$ cat config.mk
export PLATFORM = ihp-sg13g2
export DESIGN_NAME = vic_int_arb
export DESIGN_NICKNAME = d
export VERILOG_FILES = /design/src/rtl/vic_int_arb.sv
export SDC_FILE = /design/constraint.sdc
export NUM_CORES = 1
export LEC_CHECK = 0
export BUFFER_PORTS_ARGS = -buffer_cell sg13g2_buf_2
export CAP_MARGIN = 10
export CORE_ASPECT_RATIO = 2
export CORE_MARGIN = 20
export CORE_UTILIZATION = 35
export DETAILED_ROUTE_END_ITERATION = 8
export GPL_ROUTABILITY_DRIVEN = 0
export GPL_TIMING_DRIVEN = 0
export SKIP_LAST_GASP = 1
export SYNTH_ARGS = -nofsm -noshare
export SYNTH_HDL_FRONTEND = slang
export SYNTH_SLANG_ARGS = --single-unit
export TNS_END_PERCENT = 100
$ cat constraint.sdc
create_clock -name wic_clk -period 3.6 [get_ports wic_clk]
set_clock_uncertainty 0.05 [all_clocks]
set_input_delay 0.36 -clock wic_clk [delete_from_list [all_inputs] [get_ports wic_clk]]
set_output_delay 0.36 -clock wic_clk [all_outputs]
set_load 0.005 [all_outputs]
$ cat src/rtl/vic_int_arb.sv
// Arbitrates 32 WIC pending lines by priority and presents one request/vector to the core.
// Latency: 2 cycles from effective pending to request; holds request until ack, withdraw or reset.
module vic_int_arb #(
    parameter int NUM_INT = 32,
    parameter int PRIO_W  = 2
) (
    input  logic                      wic_clk,
    input  logic                      pad_cpu_rst_b,
    input  logic [NUM_INT-1:0]        pad_vic_int_vld,
    input  logic [NUM_INT-1:0]        pad_vic_int_cfg,
    input  logic [NUM_INT-1:0]        vic_int_en,
    input  logic [NUM_INT*PRIO_W-1:0] vic_int_prio,
    input  logic                      cpu_vic_int_ack,
    input  logic                      cpu_vic_int_exit,
    output logic                      vic_cpu_int_req,
    output logic [4:0]                vic_cpu_int_vec,
    output logic [PRIO_W-1:0]         vic_cpu_int_prio,
    output logic                      vic_int_active,
    output logic [NUM_INT-1:0]        vic_wic_pend_clr
);

    typedef enum logic [1:0] {
        IDLE   = 2'd0,
        REQ    = 2'd1,
        ACTIVE = 2'd2
    } state_t;

    state_t              state;
    state_t              state_nxt;
    logic [NUM_INT-1:0]  edge_ff;
    logic [NUM_INT-1:0]  pend_p;
    logic [NUM_INT-1:0]  eff;
    logic [NUM_INT-1:0]  take_vec;
    logic                win_vld;
    logic [4:0]          win_vec;
    logic [PRIO_W-1:0]   win_prio;
    logic                arb_vld;
    logic [4:0]          arb_vec;
    logic [PRIO_W-1:0]   arb_prio;
    logic                take;
    logic                load;

    assign eff = vic_int_en & ((pad_vic_int_cfg & pend_p) | (~pad_vic_int_cfg & pad_vic_int_vld));

    // Strict greater-than keeps the lowest index on a priority tie.
    always_comb begin
        win_vld  = 1'b0;
        win_vec  = '0;
        win_prio = '0;
        for (int n = 0; n < NUM_INT; n++) begin
            if (eff[n] && (!win_vld || (vic_int_prio[n*PRIO_W +: PRIO_W] > win_prio))) begin
                win_vld  = 1'b1;
                win_vec  = 5'(n);
                win_prio = vic_int_prio[n*PRIO_W +: PRIO_W];
            end
        end
    end

    always_ff @(posedge wic_clk or negedge pad_cpu_rst_b) begin
        if (!pad_cpu_rst_b) begin
            arb_vld  <= 1'b0;
            arb_vec  <= '0;
            arb_prio <= '0;
        end else begin
            arb_vld  <= win_vld;
            arb_vec  <= win_vec;
            arb_prio <= win_prio;
        end
    end

    always_ff @(posedge wic_clk or negedge pad_cpu_rst_b) begin
        if (!pad_cpu_rst_b) state <= IDLE;
        else                state <= state_nxt;
    end

    always_comb begin
        state_nxt = state;
        case (state)
            IDLE:    if (arb_vld) state_nxt = REQ;
            REQ: begin
                if (cpu_vic_int_ack)             state_nxt = ACTIVE;
                else if (!eff[vic_cpu_int_vec])  state_nxt = IDLE;
            end
            ACTIVE:  if (cpu_vic_int_exit) state_nxt = IDLE;
            default: state_nxt = IDLE;
        endcase
    end

    always_comb begin
        vic_cpu_int_req = (state == REQ);
        vic_int_active  = (state == ACTIVE);
        take            = (state == REQ) && cpu_vic_int_ack;
        load            = (state == IDLE) && arb_vld;
    end

    assign take_vec = take ? (NUM_INT'(1) << vic_cpu_int_vec) : '0;

    // Pulse pending is cleared on the ack edge itself so it cannot re-win after exit;
    // a fresh edge in the same cycle survives the clear.
    always_ff @(posedge wic_clk or negedge pad_cpu_rst_b) begin
        if (!pad_cpu_rst_b) begin
            edge_ff          <= '0;
            pend_p           <= '0;
            vic_wic_pend_clr <= '0;
            vic_cpu_int_vec  <= '0;
            vic_cpu_int_prio <= '0;
        end else begin
            edge_ff          <= pad_vic_int_vld;
            pend_p           <= (pend_p & ~take_vec) | (pad_vic_int_vld & ~edge_ff);
            vic_wic_pend_clr <= take_vec;
            if (load) begin
                vic_cpu_int_vec  <= arb_vec;
                vic_cpu_int_prio <= arb_prio;
            end
        end
    end

endmodule

==> results.rst, run 1 <==
.. list-table::
   :header-rows: 1

   * - Metric
     - Value
   * - Outcome
     - finished, violations left
   * - Violated checks
     - fanout limit
   * - Avg Synthesized Cell Area
     - 13.7 sq um
   * - Pins over their fanout limit
     - 1
   * - Dominant cell type by area after synthesis
     - dfrbpq_1
   * - Clock tree from TritonCTS
     - done
   * - Number of global-route vias before repair
     - 8640
   * - Post-detailed-route count of antenna-violating nets
     - 0
   * - Clock Path Buffers
     - 3
   * - Final WL
     - 45000 um
   * - Detailed-route wire length per cell
     - 31.7 um
   * - Most common cell after layout, fill and taps aside
     - buf_2
   * - Clock input transition at the sequential cells of the worst setup and hold paths
     - 0.02 ns
   * - CP endpoint kind
     - flip-flop
   * - Wire length on Metal3
     - 18100 um
   * - Number of synthesized register bits
     - 113
   * - Distinct cell type count after synthesis
     - 34
   * - Total CTS buffers
     - 49
   * - Max frequency
     - 0.290 GHz
   * - 1st-iter DRT viols
     - 724
   * - Max-cap violations
     - 0
   * - Area overhead of the layout relative to synthesis
     - 31.4%
   * - Static leakage
     - 1530 nW
   * - Global-route usage over all layers
     - 9.33%
   * - Final instance count without filler cells
     - 1419
   * - Critical path type
     - reg2reg
   * - Commonest cells after routing, fill and taps aside
     - 214 x buf_2, 154 x o21ai_1, 112 x dfrbpq_1, 102 x nand2_1, 99 x buf_1
   * - Total iterations of the first detailed-routing run
     - 5
   * - Synth top area share
     - 36.9%
   * - Via count of the routed design
     - 9233
   * - Measured slew at the worst slew-check pin
     - 0.423 ns
   * - Latest clock arrival within the worst-skew pair
     - 0.28 ns
   * - Netlist area before placement
     - 15000 sq um
   * - Number of core rows
     - 76
   * - Number of diodes added for antenna fixing
     - 0
   * - Count of pins over their slew limit
     - 0
   * - Initial antenna violation count
     - 0
   * - CTS Sinks
     - 113
   * - Number of well taps
     - 0
   * - Largest net degree at the start of global routing
     - 17
   * - Die width
     - 186 um
   * - Metal2 Wirelength
     - 24000 um
   * - Final period demand of the worst path
     - 3.45 ns
   * - Net count after synthesis
     - 1258
   * - Peak VDD IR
     - 8.34 mV
   * - Wire length of the first global-routing pass
     - 64000 um
   * - Final Net Count
     - 1570
   * - Metal4 WL
     - 2810 um
   * - Req. time, crit path
     - 3.71 ns
   * - Drc violations
     - 0
   * - Final setup violation count
     - 0
   * - Uppermost signal routing layer after detailed routing
     - Metal4
   * - Total Die Area
     - 62000 sq um
   * - Number of synthesis warnings
     - 1
   * - Crit path DAT
     - 3.56 ns
   * - Max Fanout on Critical Path
     - 8
   * - Fraction of final layout cells sized beyond drive strength 1
     - 21.1%
   * - Port-buffer cells
     - 202
   * - Overall overflow remaining after global route
     - 0
   * - Total of hold buffers inserted after clock tree synthesis
     - 0
   * - Die H
     - 333 um
   * - Top post-synthesis cells by area
     - dfrbpq_1 37%, o21ai_1 9.3%, nand2_1 5.0%
   * - Master cell of the clock root buffer
     - buf_16
   * - Fraction of the yosys area taken by sequential cells
     - 36.9%
   * - Filler Cell Count
     - 2551
   * - Number of failing hold endpoints at the final stage
     - 0
   * - Vias per cell
     - 6.51
   * - Critical Path Start Type
     - flip-flop
   * - Core area
     - 41900 sq um
   * - Final sum of negative setup slack
     - 0 ns
   * - Pwr dens
     - 287 nW/um^2
   * - Starting Density
     - 35.8%
   * - Setup repair after global routing missed its margin
     - true
   * - Cells after Synth
     - 1094
   * - Placed Cells incl. Taps
     - 1329
   * - Final critical-path share of the clock period
     - 95.9%
   * - Top-Level Pins
     - 205
   * - Headroom to the max-slew limit
     - 83.1%
   * - Worst Hold Class
     - in2reg
   * - CTS H-Tree Depth
     - 5
   * - Estimated wirelength of the detail-placed design
     - 37000 um
[state kept, by name, indices dropped and copies added, names as in the netlist]
name              flops
edge_ff              32
pend_p               32
vic_wic_pend_clr     32
arb_vec               5
vic_cpu_int_vec       5
arb_prio              2
state                 2
vic_cpu_int_prio      2
arb_vld               1
[final timing paths]
path,cells past startpoint,slack [ns],end,start
max in group asynchronous,5,2.29,vic_wic_pend_clr[21],pad_cpu_rst_b
worst min-delay path,1,0.12,edge_ff[30],pad_vic_int_vld[30]
min in group asynchronous,2,0.40,vic_wic_pend_clr[8],pad_cpu_rst_b
worst min register to register,1,0.20,pend_p[13],edge_ff[13]
worst max-delay path,22,0.15,arb_vec[3],pend_p[2]
worst max register to register,22,0.15,arb_vec[3],pend_p[2]
[what timing repair did]
item	in CTS	in global routing
pin swaps	3	21
resized for setup	1	21
endpoints found under the setup margin	4	6
setup buffers	3	24
[power by group]
group          total, mW  switching, mW  internal (mW)
sequential          1.86         0.0415           1.82
clock               2.62          0.637           1.98
combinational       1.17          0.652          0.520
[kinds of logic (layout without fill, tap and decap cells)]
family | Yosys count | count (layout) | share of synthesized area [%]
AND/OR/NAND/NOR | 500 | 500 | 30.1
AO/OA/AOI/OAI | 298 | 298 | 19.9
buffers and inverters | 143 | 468 | 6.95
flip-flops | 113 | 113 | 36.9
multiplexers | 40 | 40 | 6.20
[Yosys cell counts, drive strengths merged]
library cell and instances:
or4 3, a22oi 36, mux2 30, o21ai 154, nand4 24, nand2b 24
a21oi 60, nor3 33, and3 26, or2 21, nand2 104, inv 77
mux4 10, nand3 45, nor2 96, nor2b 20, nand3b 6, and4 12
and2 72, dfrbpq 113, a221oi 18, buf 66, or3 5, nor4 9
a21o 30
[per-stage QoR]
step | util (%) | instance area (sq um) | setup slack [ns] | hold WS, ns | power [mW]
finish | 47.0 | 19700 | 0.147 | 0.124 | 5.65
global route | 47.0 | 19700 | -0.0942 | 0.0955 | 5.86
CTS | 46.3 | 19400 | 0.00557 | 0.0985 | 5.64
detailed placement | 40.7 | 17100 | -0.444 | 0.192 | 3.01
global placement | 40.1 | 16800 | -0.195 | 0.189 | 2.97
floorplan | - | 15000 | 0.533 | 0.188 | 2.57
[cell type report]
class / instances / area [sq um] / share of cell area, %
buffer: 65 / 635 / 3.22
clock buffer: 49 / 2220 / 11.3
clock inverter: 15 / 81.6 / 0.414
inverter: 77 / 419 / 2.13
multi-input combinational: 838 / 8480 / 43.0
sequential: 113 / 5540 / 28.1
timing repair buffer: 262 / 2340 / 11.8
[critical path: stages, from the launching register on]
cell	delay, ns
dfrbpq_1	0.17
mux2_1	0.15
buf_8	0.10
a22oi_1	0.20
nand4_1	0.18
buf_4	0.12
buf_2	0.13
nor4_2	0.16
or2_1	0.14
a221oi_1	0.11
buf_2	0.12
and3_1	0.09
a221oi_1	0.28
nand3b_1	0.16
and4_2	0.22
o21ai_1	0.12
a221oi_1	0.26
or3_1	0.17
a21oi_2	0.06
o21ai_1	0.06
a221oi_1	0.11
buf_2	0.12
nand4_1	0.05
[layer usage]
layer / GRT usage, % / vias up
Metal3: 13.2 / 382
Metal2: 24.9 / 4281
Metal5: 0 / -
Metal1: - / 4570
Metal4: 0.253 / 0
(Power assumes the default switching activity.)
==> inputs of run 2 (changes only) <==
Settings changed: ABC_AREA set to 1.
==> results.rst, run 2 <==
.. list-table::
   :header-rows: 1

   * - Metric
     - Value
   * - Outcome
     - finished, violations left
   * - Violated checks
     - fanout limit, setup timing
   * - Placed Cells incl. Taps
     - 1158 (-13%)
   * - Post-detailed-route count of antenna-violating nets
     - 0 (unchanged)
   * - Die H
     - 314 um (-5.7%)
   * - Net count after synthesis
     - 1088 (-14%)
   * - Detailed-route wire length per cell
     - 28.6 um (-9.8%)
   * - Critical path type
     - reg2reg
   * - Most frequent cells after synthesis
     - 180 x nand2_2, 123 x nand3_1, 113 x dfrbpq_1, 95 x inv_1, 73 x o21ai_1
   * - Tot Pwr
     - 5.54 mW (-1.9%)
   * - Final instance count without filler cells
     - 1250 (-12%)
   * - Distinct cell type count after synthesis
     - 26 (-24%)
   * - Critical path's most frequent cell
     - nand2_2
   * - Die width
     - 177 um (-5.1%)
   * - Largest regs
     - edge_ff x32, pend_p x32, vic_wic_pend_clr x32
   * - Overall overflow remaining after global route
     - 0 (unchanged)
   * - CTS Sinks
     - 113 (unchanged)
   * - Final Net Count
     - 1400 (-11%)
   * - CTS H-Tree Depth
     - 5 (unchanged)
   * - Number of synthesized register bits
     - 113 (unchanged)
   * - Fraction of the yosys area taken by sequential cells
     - 42.2% (+5.3 points)
   * - Estimated wirelength of the detail-placed design
     - 29700 um (-20%)
   * - Crit path DAT
     - 11.38 ns (+7.82 ns)
   * - Initial antenna violation count
     - 0 (unchanged)
   * - Pwr dens
     - 326 nW/um^2 (+14%)
   * - Final WL
     - 35700 um (-21%)
   * - Worst Hold Class
     - in2reg
   * - CP max stage cell
     - dfrbpq_2
   * - Port-buffer cells
     - 204 (+0.99%)
   * - Final setup violation count
     - 8 (+8)
   * - Number of core rows
     - 71 (-6.6%)
   * - Count of pins over their slew limit
     - 0 (unchanged)
   * - CP endpoint kind
     - flip-flop
   * - Dominant cell type by area after synthesis
     - dfrbpq_1
   * - Most common cell after layout, fill and taps aside
     - buf_2
   * - 1st-iter DRT viols
     - 340 (-53%)
   * - Final sum of negative setup slack
     - -60.75 ns (-60.75 ns)
   * - Final critical-path share of the clock period
     - 311% (+220 points)
   * - Fraction of final layout cells sized beyond drive strength 1
     - 42.5% (+21 points)
   * - Number of failing hold endpoints at the final stage
     - 0 (unchanged)
   * - Total CTS buffers
     - 49 (unchanged)
   * - Measured slew at the worst slew-check pin
     - 0.322 ns (-0.101 ns)
   * - Core area
     - 36600 sq um (-13%)
   * - Drc violations
     - 0 (unchanged)
   * - Number of well taps
     - 0 (unchanged)
   * - Peak per-stage delay on the critical path
     - 0.19 ns (-0.09 ns)
   * - Req. time, crit path
     - 3.77 ns (+0.06 ns)
   * - Largest net degree at the start of global routing
     - 17 (unchanged)
   * - Total iterations of the first detailed-routing run
     - 4 (-1)
   * - Starting Density
     - 35.9% (+0.083 points)
   * - Commonest cells after routing, fill and taps aside
     - 204 x buf_2, 186 x nand2_2, 123 x nand3_1, 112 x dfrbpq_1, 110 x inv_1
   * - Number of global-route vias before repair
     - 7274 (-16%)
   * - Static leakage
     - 1330 nW (-13%)
   * - Vias per cell
     - 5.55 (-15%)
   * - Avg Synthesized Cell Area
     - 14.2 sq um (+3.6%)
   * - Latest clock arrival within the worst-skew pair
     - 0.36 ns (+0.08 ns)
   * - Final period demand of the worst path
     - 11.21 ns (+7.76 ns)
   * - Area overhead of the layout relative to synthesis
     - 29.6%
   * - Max frequency
     - 0.0892 GHz (-69%)
   * - Number of synthesis warnings
     - 1 (unchanged)
   * - Total Die Area
     - 55500 sq um (-10%)
   * - Netlist area before placement
     - 13100 sq um (-13%)
   * - Final worst slack
     - -7.61 ns (-7.76 ns)
   * - Critical Path Start Type
     - flip-flop
   * - Via count of the routed design
     - 6942 (-25%)
   * - Wire length of the first global-routing pass
     - 52300 um (-18%)
   * - Max-cap violations
     - 0 (unchanged)
   * - Synth top area share
     - 42.2% (+5.3 points)
   * - Global-route usage over all layers
     - 8.67% (-0.66 points)
   * - Top-Level Pins
     - 205 (unchanged)
   * - Master cell of the clock root buffer
     - buf_8
   * - Setup repair after global routing missed its margin
     - true
   * - Dominant cell by count in the synthesized netlist
     - nand2_2
   * - Predominant post-synthesis flop cell
     - dfrbpq_1
   * - Clock input transition at the sequential cells of the worst setup and hold paths
     - 0.03 ns (about the same)
   * - Cells after Synth
     - 924 (-16%)
   * - Clock tree from TritonCTS
     - done
   * - Pins over their fanout limit
     - 1 (unchanged)
   * - Peak VDD IR
     - 3.93 mV (-53%)
   * - Max Fanout on Critical Path
     - 8 (unchanged)
   * - Headroom to the max-slew limit
     - 87.2% (+4.0 points)
   * - Clock Path Buffers
     - 3 (unchanged)
   * - Top post-synthesis cells by area
     - dfrbpq_1 42%, nand2_2 15%, nand3_1 8.5%
## run 2: changes by cell type in the layout (fill, tap and decap cells not counted), moves of 42 or more
cell     previous run  this run
a21oi_2             4        53
and2_1             72         4
nand2_1           102        60
nand2_2             2       186
nand3_1            45       123
nor2_1             96        53
o21ai_1           154        73
## run 2: path summary, 6_finish.rpt
path / cells after the start / slack, ns / start / end
worst min-delay path: 1 / 0.04 / pad_vic_int_vld[14] / edge_ff[14]
min in group asynchronous: 2 / 0.35 / pad_cpu_rst_b / vic_wic_pend_clr[2]
worst min register to register: 1 / 0.20 / edge_ff[14] / pend_p[14]
worst max-delay path: 184 / -7.61 / pend_p[1] / arb_vec[4]
worst max register to register: 184 / -7.61 / pend_p[1] / arb_vec[4]
max in group asynchronous: 5 / 2.38 / pad_cpu_rst_b / vic_wic_pend_clr[13]
## run 2: final cells by class
cell class,count,area (sq um)
Buffer,11,79.8
Timing Repair Buffer,261,2270
Antenna cell,1,5.44
Multi-Input combinational cell,700,6970
Clock buffer,49,1500
Clock inverter,15,81.6
Sequential cell,113,5540
Fill cell,2313,19600
Inverter,100,557
## run 2: what timing repair did
action,CTS,global route
endpoints found under the hold margin,0,1
setup buffers,26,0
hold buffers,0,1
resized for setup,4,2
setup endpoints to repair,8,8
pin swaps,1,3
## run 2: routing by layer
layer | up-vias | routed length, um | GRT usage [%]
Metal1 | 3776 | - | -
Metal4 | 3 | 1550 | 0.658
Metal5 | - | 59 | 0
Metal3 | 114 | 14000 | 12.1
Metal2 | 3049 | 20100 | 23.3
## run 2: stage by stage
| step | utilization [%] | hold slack (ns) | cell area (sq um) | worst slack, ns |
|---|---|---|---|---|
| 6_report | 46.5 | 0.0432 | 17000 | -7.61 |
| 5_1_grt | 46.5 | 0.00127 | 17000 | -8.82 |
| 4_1_cts | 46.4 | 0.0148 | 17000 | -7.55 |
| 3_5_place_dp | 41.5 | 0.194 | 15200 | -8.35 |
| 3_3_place_gp | 40.9 | 0.190 | 15000 | -8.14 |
| 2_1_floorplan | - | 0.188 | 13100 | -6.68 |
## run 2: critical path: cells and delay by family, from the launching register on
family | cells | cell delay (ns)
flops | 1 | 0.19
simple gates | 183 | 10.77
buf+inv | 1 | 0.03
## run 2: cell families after synthesis
| group | count (synthesis) | share of synthesized area [%] |
|---|---|---|
| compound gates | 168 | 14.2 |
| flops | 113 | 42.2 |
| simple gates | 530 | 38.5 |
| buf+inv | 111 | 4.85 |
| mux | 2 | 0.277 |
## run 2: report_power, final
part / switching, mW / internal [mW]
Clock: 0.539 / 1.33
Sequential: 0.0336 / 1.83
Combinational: 1.14 / 0.668
==> inputs of run 3 (changes only) <==
Settings changed: CORE_ASPECT_RATIO 2 to 0.5, CTS_CLUSTER_DIAMETER set to 120.
==> results.rst, run 3 (same netlist as run 2, synthesis figures left out) <==
.. list-table::
   :header-rows: 1

   * - Metric
     - Value
   * - Measured slew at the worst slew-check pin
     - 0.287 ns (-0.0351 ns)
   * - Metal2 global-route usage
     - 24.0% (+0.70 points)
   * - Via count of the routed design
     - 7713 (+11%)
   * - GRT Max-Usage Layer
     - Metal2
   * - Final WL
     - 36600 um (+2.5%)
   * - Fraction of final layout cells sized beyond drive strength 1
     - 41.6% (-0.95 points)
   * - Tot Pwr
     - 5.76 mW (+4.0%)
   * - 1st-iter DRT viols
     - 312 (-8.2%)
   * - Metal3 usage in global routing
     - 10.5% (-1.6 points)
   * - Violated checks
     - fanout limit, setup timing
   * - Max frequency
     - 0.0890 GHz (-0.28%)
   * - Clock Path Buffers
     - 3 (unchanged)
   * - Req. time, crit path
     - 3.80 ns (+0.03 ns)
   * - CP endpoint kind
     - flip-flop
   * - GR Layer Usage Metal4
     - 0.423% (-0.23 points)
   * - Max-cap violations
     - 0 (unchanged)
   * - Setup repair after global routing missed its margin
     - true
   * - Final critical-path share of the clock period
     - 312% (+0.87 points)
   * - Relative contribution of combinational cells to total power
     - 35.6% (+3.0 points)
   * - CP max stage cell
     - dfrbpq_2
   * - Drc violations
     - 0 (unchanged)
   * - Critical path type
     - reg2reg
   * - Clock input transition at the sequential cells of the worst setup and hold paths
     - 0.02 ns (about the same)
   * - Initial antenna violation count
     - 0 (unchanged)
   * - Final Net Count
     - 1496 (+6.9%)
   * - Peak per-stage delay on the critical path
     - 0.19 ns (about the same)
   * - Wire length of the first global-routing pass
     - 52800 um (+1.0%)
   * - Headroom to the max-slew limit
     - 88.6% (+1.4 points)
   * - Global-route usage over all layers
     - 8.32% (-0.35 points)
   * - Number of diodes added for antenna fixing
     - 0 (-1)
   * - Latest clock arrival within the worst-skew pair
     - 0.37 ns (about the same)
   * - Overall overflow remaining after global route
     - 0 (unchanged)
   * - Largest net degree at the start of global routing
     - 17 (unchanged)
   * - Power share of the clock group
     - 32.0% (-1.7 points)
   * - Final setup violation count
     - 8 (unchanged)
   * - Peak VDD IR
     - 5.89 mV (+50%)
   * - Commonest cells after routing, fill and taps aside
     - 210 x nand2_2, 205 x buf_2, 163 x buf_1, 123 x nand3_1, 112 x dfrbpq_1
   * - Critical path's most frequent cell
     - nand2_2
   * - Clock tree from TritonCTS
     - done
   * - CTS H-Tree Depth
     - 5 (unchanged)
   * - Count of pins over their slew limit
     - 0 (unchanged)
   * - Pins over their fanout limit
     - 1 (unchanged)
   * - Number of global-route vias before repair
     - 7507 (+3.2%)
   * - Total internal power
     - 3.98 mW (+4.0%)
   * - Total CTS buffers
     - 49 (unchanged)
   * - Detailed-route wire length per cell
     - 27.2 um (-4.7%)
   * - Outcome
     - finished, violations left
   * - Die H
     - 177 um (-44%)
   * - Port-buffer cells
     - 204 (unchanged)
   * - Post-detailed-route count of antenna-violating nets
     - 0 (unchanged)
   * - Number of well taps
     - 0 (unchanged)
   * - Max Fanout on Critical Path
     - 8 (unchanged)
   * - Master cell of the clock root buffer
     - buf_8
   * - Crit path DAT
     - 11.44 ns (+0.06 ns)
   * - Top-Level Pins
     - 205 (unchanged)
   * - Hold Worst Slack
     - 0.0435 ns (+0.000265 ns)
   * - Final worst slack
     - -7.64 ns (-0.0312 ns)
   * - Number of core rows
     - 35 (-51%)
   * - Total of hold buffers inserted after clock tree synthesis
     - 0 (unchanged)
   * - Total Die Area
     - 55500 sq um (unchanged)
   * - Critical Path Start Type
     - flip-flop
   * - Total iterations of the first detailed-routing run
     - 5 (+1)
   * - Sequential power share
     - 32.4% (-1.3 points)
   * - Number of failing hold endpoints at the final stage
     - 0 (unchanged)
   * - Worst Hold Class
     - in2reg
   * - Estimated wirelength of the detail-placed design
     - 29300 um (-1.2%)
   * - Pwr dens
     - 324 nW/um^2 (-0.61%)
   * - Starting Density
     - 36.2% (+0.38 points)
   * - CTS Sinks
     - 113 (unchanged)
   * - Area overhead of the layout relative to synthesis
     - 35.7%
   * - Fraction of power spent switching nets
     - 30.9% (about the same)
   * - Placed Cells incl. Taps
     - 1159 (+0.086%)
   * - P_sw
     - 1.78 mW (+4.0%)
   * - Final instance count without filler cells
     - 1345 (+7.6%)
   * - Die width
     - 314 um (+77%)
   * - Final period demand of the worst path
     - 11.24 ns (+0.0312 ns)
   * - Static leakage
     - 1270 nW (-4.4%)
   * - Most common cell after layout, fill and taps aside
     - nand2_2
   * - Vias per cell
     - 5.73 (+3.3%)
   * - Core area
     - 36200 sq um (-1.1%)
   * - Largest regs
     - edge_ff x32, pend_p x32, vic_wic_pend_clr x32
run 3: cell count changes in the layout (fill, tap and decap cells not counted), sizes merged:
| cell | before | now |
|---|---|---|
| buf | 320 | 417 |
| antennanp | 1 | 0 |
| dlygate4sd3 | 1 | 0 |
run 3: critical path: cells and delay by family (launching register included):
kind	cells	cell delay, ns
AOI/OAI and AO/OA	3	0.23
DFF	1	0.19
and+or+nand+nor	172	10.42
buffers and inverters	3	0.21
run 3: metal layers:
layer   wire length (um)  share of wire [%]
Metal4              2140                5.8
Metal5                32              0.087
Metal2             22200                 61
Metal3             12300                 33
run 3: path summary, 6_finish.rpt:
check	depth (start not counted)	slack [ns]	startpoint	to
max in group asynchronous	5	2.48	pad_cpu_rst_b	edge_ff[28]
worst max-delay path	178	-7.64	pend_p[1]	arb_prio[1]
worst min register to register	1	0.21	edge_ff[14]	pend_p[14]
worst max register to register	178	-7.64	pend_p[1]	arb_prio[1]
min in group asynchronous	3	0.43	pad_cpu_rst_b	pend_p[10]
worst min-delay path	1	0.04	pad_vic_int_vld[14]	edge_ff[14]
run 3: per-stage QoR:
stage | setup WS, ns | util [%] | area (sq um) | setup TNS (ns)
2_1_floorplan | -6.68 | - | 13100 | -53.29
3_3_place_gp | -7.91 | 41.4 | 15000 | -63.13
3_5_place_dp | -8.46 | 42.0 | 15200 | -67.49
4_1_cts | -7.64 | 48.2 | 17400 | -60.96
5_1_grt | -8.58 | 49.2 | 17800 | -68.54
6_report | -7.64 | 49.2 | 17800 | -61.03
run 3: timing repair:
item	in CTS	in global routing
gates resized for setup	7	28
setup buffers	86	48
pin swaps	7	28
endpoints found under the setup margin	8	8
run 3: power by group through the flow:
stage | registers (mW) | logic, mW | clock network (mW)
2_1_floorplan | 1.87 | 1.27 | 0
3_3_place_gp | 1.88 | 1.64 | 0
3_5_place_dp | 1.88 | 1.72 | 0
4_1_cts | 1.87 | 1.84 | 1.85
5_1_grt | 1.87 | 2.24 | 1.92
6_report | 1.87 | 2.05 | 1.85
run 3: final cells by class:
type	instances	area, sq um
fillers	2193	18400
multi-input cells	700	7070
flip-flops and latches	113	5540
repair buffers	357	2960
clock buffers	49	1500
inverters	100	561
clock inverters	15	81.6
plain buffers	11	79.8
